==> src/rtl/bcd_pkg.sv <==
// Shared types and constants for the sequential binary-to-BCD converter.
// Digit width and the add-3 adjustment constants live here so both files agree.
package bcd_pkg;

  typedef enum logic {
    IDLE  = 1'b0,
    SHIFT = 1'b1
  } state_t;

  localparam int                     BCD_DIGIT_W    = 4;
  localparam logic [BCD_DIGIT_W-1:0] BCD_ADJ_THRESH = 4'd5;
  localparam logic [BCD_DIGIT_W-1:0] BCD_ADJ_ADD    = 4'd3;

endpackage

==> src/rtl/bcd_digit_adj.sv <==
// Double-dabble digit correction: a digit of 5 or more gets +3 so that the
// following left shift carries into the next decimal digit.
module bcd_digit_adj
  import bcd_pkg::*;
(
  input  logic [BCD_DIGIT_W-1:0] i_digit,
  output logic [BCD_DIGIT_W-1:0] o_digit
);

  // NOTE: a continuous assign with both arms of the ternary covered cannot infer a latch.
  assign o_digit = (i_digit >= BCD_ADJ_THRESH) ? i_digit + BCD_ADJ_ADD : i_digit;

endmodule

==> src/rtl/bin_to_bcd_seq.sv <==
// Sequential double-dabble converter: one shift-and-add-3 step per input bit,
// with the packed BCD result registered and updated only when a conversion ends.
module bin_to_bcd_seq
  import bcd_pkg::*;
#(
  parameter int IN_WIDTH = 14,
  parameter int DIGITS   = 4
) (
  input  logic                          clk,
  input  logic                          reset_n,
  input  logic                          start,
  input  logic [IN_WIDTH-1:0]           bin,
  output logic [BCD_DIGIT_W*DIGITS-1:0] bcd,
  output logic                          busy,
  output logic                          done,
  output logic                          overflow
);

  localparam int BCD_W = BCD_DIGIT_W * DIGITS;
  localparam int CNT_W = (IN_WIDTH > 1) ? $clog2(IN_WIDTH) : 1;

  state_t              r_state;
  logic [IN_WIDTH-1:0] r_bin;
  logic [BCD_W-1:0]    r_scratch;
  logic                r_ovf;
  logic [CNT_W-1:0]    r_cnt;
  logic [BCD_W-1:0]    r_bcd;
  logic                r_overflow;
  logic                r_busy;
  logic                r_done;

  logic [BCD_W-1:0]    w_adj;
  logic [BCD_W-1:0]    w_next_scratch;
  logic                w_carry;

  for (genvar g = 0; g < DIGITS; g++) begin : g_adj
    bcd_digit_adj u_adj (
      .i_digit (r_scratch[g*BCD_DIGIT_W +: BCD_DIGIT_W]),
      .o_digit (w_adj[g*BCD_DIGIT_W +: BCD_DIGIT_W])
    );
  end

  // A bit leaving the top digit means the value no longer fits in DIGITS digits;
  // what remains in the scratch register is the value modulo 10^DIGITS.
  assign w_next_scratch = {w_adj[BCD_W-2:0], r_bin[IN_WIDTH-1]};
  assign w_carry        = w_adj[BCD_W-1];

  // NOTE: sequential state uses non-blocking assignments so every flop samples pre-edge values.
  always_ff @(posedge clk) begin
    if (!reset_n) begin
      r_state    <= IDLE;
      r_bin      <= '0;
      r_scratch  <= '0;
      r_ovf      <= 1'b0;
      r_cnt      <= '0;
      r_bcd      <= '0;
      r_overflow <= 1'b0;
      r_busy     <= 1'b0;
      r_done     <= 1'b0;
    end else begin
      r_done <= 1'b0;
      case (r_state)
        IDLE: begin
          if (start) begin
            r_bin     <= bin;
            r_scratch <= '0;
            r_ovf     <= 1'b0;
            r_cnt     <= CNT_W'(IN_WIDTH - 1);
            r_busy    <= 1'b1;
            r_state   <= SHIFT;
          end
        end
        SHIFT: begin
          r_bin     <= r_bin << 1;
          r_scratch <= w_next_scratch;
          r_ovf     <= r_ovf | w_carry;
          r_cnt     <= r_cnt - CNT_W'(1);
          if (r_cnt == '0) begin
            r_bcd      <= w_next_scratch;
            r_overflow <= r_ovf | w_carry;
            r_done     <= 1'b1;
            r_busy     <= 1'b0;
            r_state    <= IDLE;
          end
        end
        default: r_state <= IDLE;
      endcase
    end
  end

  assign bcd      = r_bcd;
  assign busy     = r_busy;
  assign done     = r_done;
  assign overflow = r_overflow;

endmodule

==> config.mk <==
export PLATFORM = asap7
export DESIGN_NAME = bin_to_bcd_seq
export DESIGN_NICKNAME = d
export VERILOG_FILES = /design/src/rtl/bcd_pkg.sv /design/src/rtl/bcd_digit_adj.sv /design/src/rtl/bin_to_bcd_seq.sv
export SDC_FILE = /design/constraint.sdc
export NUM_CORES = 1
export LEC_CHECK = 0
export BUFFER_PORTS_ARGS = -buffer_cell BUFx2_ASAP7_75t_R
export CAP_MARGIN = 20
export CORE_MARGIN = 1
export CORE_UTILIZATION = 35
export CORNER = BC
export CTS_BUF_LIST = BUFx4_ASAP7_75t_R BUFx8_ASAP7_75t_R
export CTS_CLUSTER_DIAMETER = 15
export DETAILED_ROUTE_END_ITERATION = 8
export SYNTH_ARGS = -nofsm -noshare
export SYNTH_HDL_FRONTEND = slang
export SYNTH_HIERARCHICAL = 1
export SYNTH_MINIMUM_KEEP_SIZE = 0
export SYNTH_SLANG_ARGS = --single-unit
==> constraint.sdc <==
# times in ps, capacitances in fF
create_clock -name clk -period 340 [get_ports clk]
set_clock_uncertainty 10 [all_clocks]
set_input_delay 0 -clock clk [delete_from_list [all_inputs] [get_ports clk]]
set_output_delay 0 -clock clk [all_outputs]
set_load 5 [all_outputs]
==> reports/metrics.csv <==
metric,value,unit
RD Place Congestion,0.519,
Vias/cell,6.13,
Ys Warns,36,
"flops & latches, synth",55,
slowest cell delay on critical path,58,ps
core area,107,µm²
Placed Cells,393,
post-CTS setup buffers,0,
max cap viols,0,
Yosys cell types,25,
Mapped Avg Cell Area,0.129,µm²
syn_nets,317,
switching pwr,0.127,mW
Reg power frac,57.4,%
Sw Share,27.9,%
root buffer cell,BUFx4,
HP Class,in -> reg,
Leak,28.9,nW
GR Overflow Total,0,
worst hold margin,5.82,ps
hpwl dp,423,µm
number of setup violations in the final report,0,
Syn-to-layout area delta,19.1,%
"critical path fanouts, max",35,
DR vias,2733,
Int Pwr,0.329,mW
IO Count,36,
CP Capture Type,flip-flop,
layout cell share with drive strength beyond 1,47.3,%
Num CTS Buffers,5,
# port buffers,35,
antenna fix cells,0,
WP data required,367,ps
fin crit share,59.9,%
final instance area,46.2,µm²
Mapped Area,38.8,µm²
Die Width,12.5,µm
Arrival @ worst endpoint,231,ps
Synth area leaders,"DFFHQNx1 (41%), OA211x2 (7.2%), AOI211x1 (5.9%)",
Clock Pin Slew Worst Setup and Hold Paths,23,ps
total global-route track usage,5.60,%
Rel. slew slack,59.2,%
vias in the first global route,2607,
largest net degree at the start of global routing,41,
"commonest non-fill, non-tap cell in the layout",BUFx2,
Yosys top cell area share,41.4,%
RSZ-0062 raised after global routing,false,
# DRC,0,
CTS Buffer Depth,2,
Worst path slowest cell,AND4x2,
cell taking the most area after synthesis,DFFHQNx1,
startpoint class of the critical path,flip-flop,
routed length per placed instance,1.52,µm
pwr/cell area,9870,nW/µm²
Synth Instances,300,
final cell count without fillers,446,
sequential-to-total area share from yosys stat,41.4,%
Area after DPL,42.2,µm²
Clock power frac,27.3,%
Worst-Skew Late Latency,45,ps
Initial DRC Count,82,
Top Family by Delay on Critical Path,simple AND/OR/NAND/NOR gates,
most frequent cells in the layout,"BUFx2 (80), DFFHQNx1 (55), INVx1 (45)",
slew at the pin with the worst max-slew slack,131,ps
Sum Neg Setup Slack,0,ps
full die area,157,µm²
combinational share of power,15.3,%
first-pass GRT wire length,1150,µm
clock sinks,55,
post-cts sizing count,0,
final net count,386,
CTS tree,done,
"Critical Path, Cell by Cell",INVx2 > AND4x2 > AO32x2,
DRT Wirelength,677,µm
Final Hold Viols,0,
Final Critical Period,204,ps
height of the die,12.5,µm
effective utilization at floorplan,36.1,%
Buffers & Inverters on Critical Path,1,
maximum vdd drop,0.00296,V
H-Tree Level Count,2,
fin. max-slew vios,0,
Cell Rows,38,
CP Class,reg -> reg,
Initial DRT Pass Iterations,2,
Final ANT Viol Nets,0,
Peak Freq,4910,MHz
status,"finished, final reports clean",
power groups by stage:
stage	Combinational (mW)	Clock, mW	Sequential [mW]
after floorplan	0.0527	0	0.271
after global placement	0.0586	0	0.272
after detailed placement	0.0590	0	0.272
after CTS	0.0701	0.126	0.262
after global routing	0.0736	0.132	0.263
final	0.0698	0.124	0.262
Yosys cell counts:
cell type / n
AND2x2: 16
AND3x1: 19
AND4x2: 1
AO21x1: 11
AO21x2: 4
AO32x1: 8
AO32x2: 9
AOI211x1: 13
AOI21x1: 6
BUFx2: 16
BUFx3: 2
BUFx6f: 1
DFFHQNx1: 55
INVx1: 45
INVx2: 5
NAND2x1: 15
NAND3x1: 1
NOR2x1: 15
OA211x2: 24
OA21x2: 21
OAI21x1: 4
OR3x1: 3
OR3x2: 1
XNOR2x2: 1
XOR2x2: 4
registers in the layout, summed over array words and instances (netlist names):
name and cells:
bcd 16, r_scratch 16, r_bin 14, r_cnt 4
busy 1, done 1, overflow 1, r_ovf 1
r_state 1
stage by stage:
step | utilization, % | power (mW) | setup WS, ps
4_1_cts | 43.0 | 0.458 | 138
6_report | 43.0 | 0.456 | 136
3_3_place_gp | 39.2 | 0.330 | 137
2_1_floorplan | - | 0.324 | 170
3_5_place_dp | 39.2 | 0.331 | 136
5_1_grt | 43.0 | 0.468 | 130
worst reg2reg max path: cells and delay by family, from the launching register on:
family,cells,stage delay (ps)
compound gates,1,33
buf+inv,1,45
flops,1,43
simple gates,1,65
final timing paths:
check	startpoint	end	slack (ps)	cells after the start
worst max-delay path	r_state$_SDFF_PN0_	bcd[13]$_SDFFE_PN0P_	136	3
worst max register to register	r_state$_SDFF_PN0_	bcd[13]$_SDFFE_PN0P_	136	3
worst min register to register	r_bin[6]$_SDFFE_PN0P_	r_bin[7]$_SDFFE_PN0P_	30	1
worst min-delay path	bin[13]	r_bin[13]$_SDFFE_PN0P_	6	7
layer usage:
metal | share of wire, % | GRT usage [%] | wire (µm)
M2 | 42 | 12.2 | 282
M3 | 48 | 11.4 | 328
M4 | 6.5 | 1.95 | 44
M5 | 3.2 | 1.70 | 22
M6 | 0 | 0 | 0
M7 | 0 | 0 | 0
kinds of logic (layout without fill, tap and decap cells):
logic type	Yosys count	after routing	share of synthesized area, %
compound gates	100	100	30.6
xor+xnor	5	5	2.07
buf+inv	69	139	9.66
simple gates	71	71	16.3
flops	55	55	41.4
what timing repair did:
action                                 CTS  global route
endpoints found under the hold margin   32             0
setup endpoints to repair                0             0
hold buffers                            45             0
layout make-up:
cell class | instances | area [µm²]
fill | 558 | 61.3
multi-input combinational | 176 | 19.0
sequential | 55 | 16.0
timing repair buffer | 81 | 5.92
inverter | 50 | 2.26
tap | 76 | 2.22
clock buffer | 5 | 0.510
clock inverter | 3 | 0.233
(Power assumes the default switching activity.)
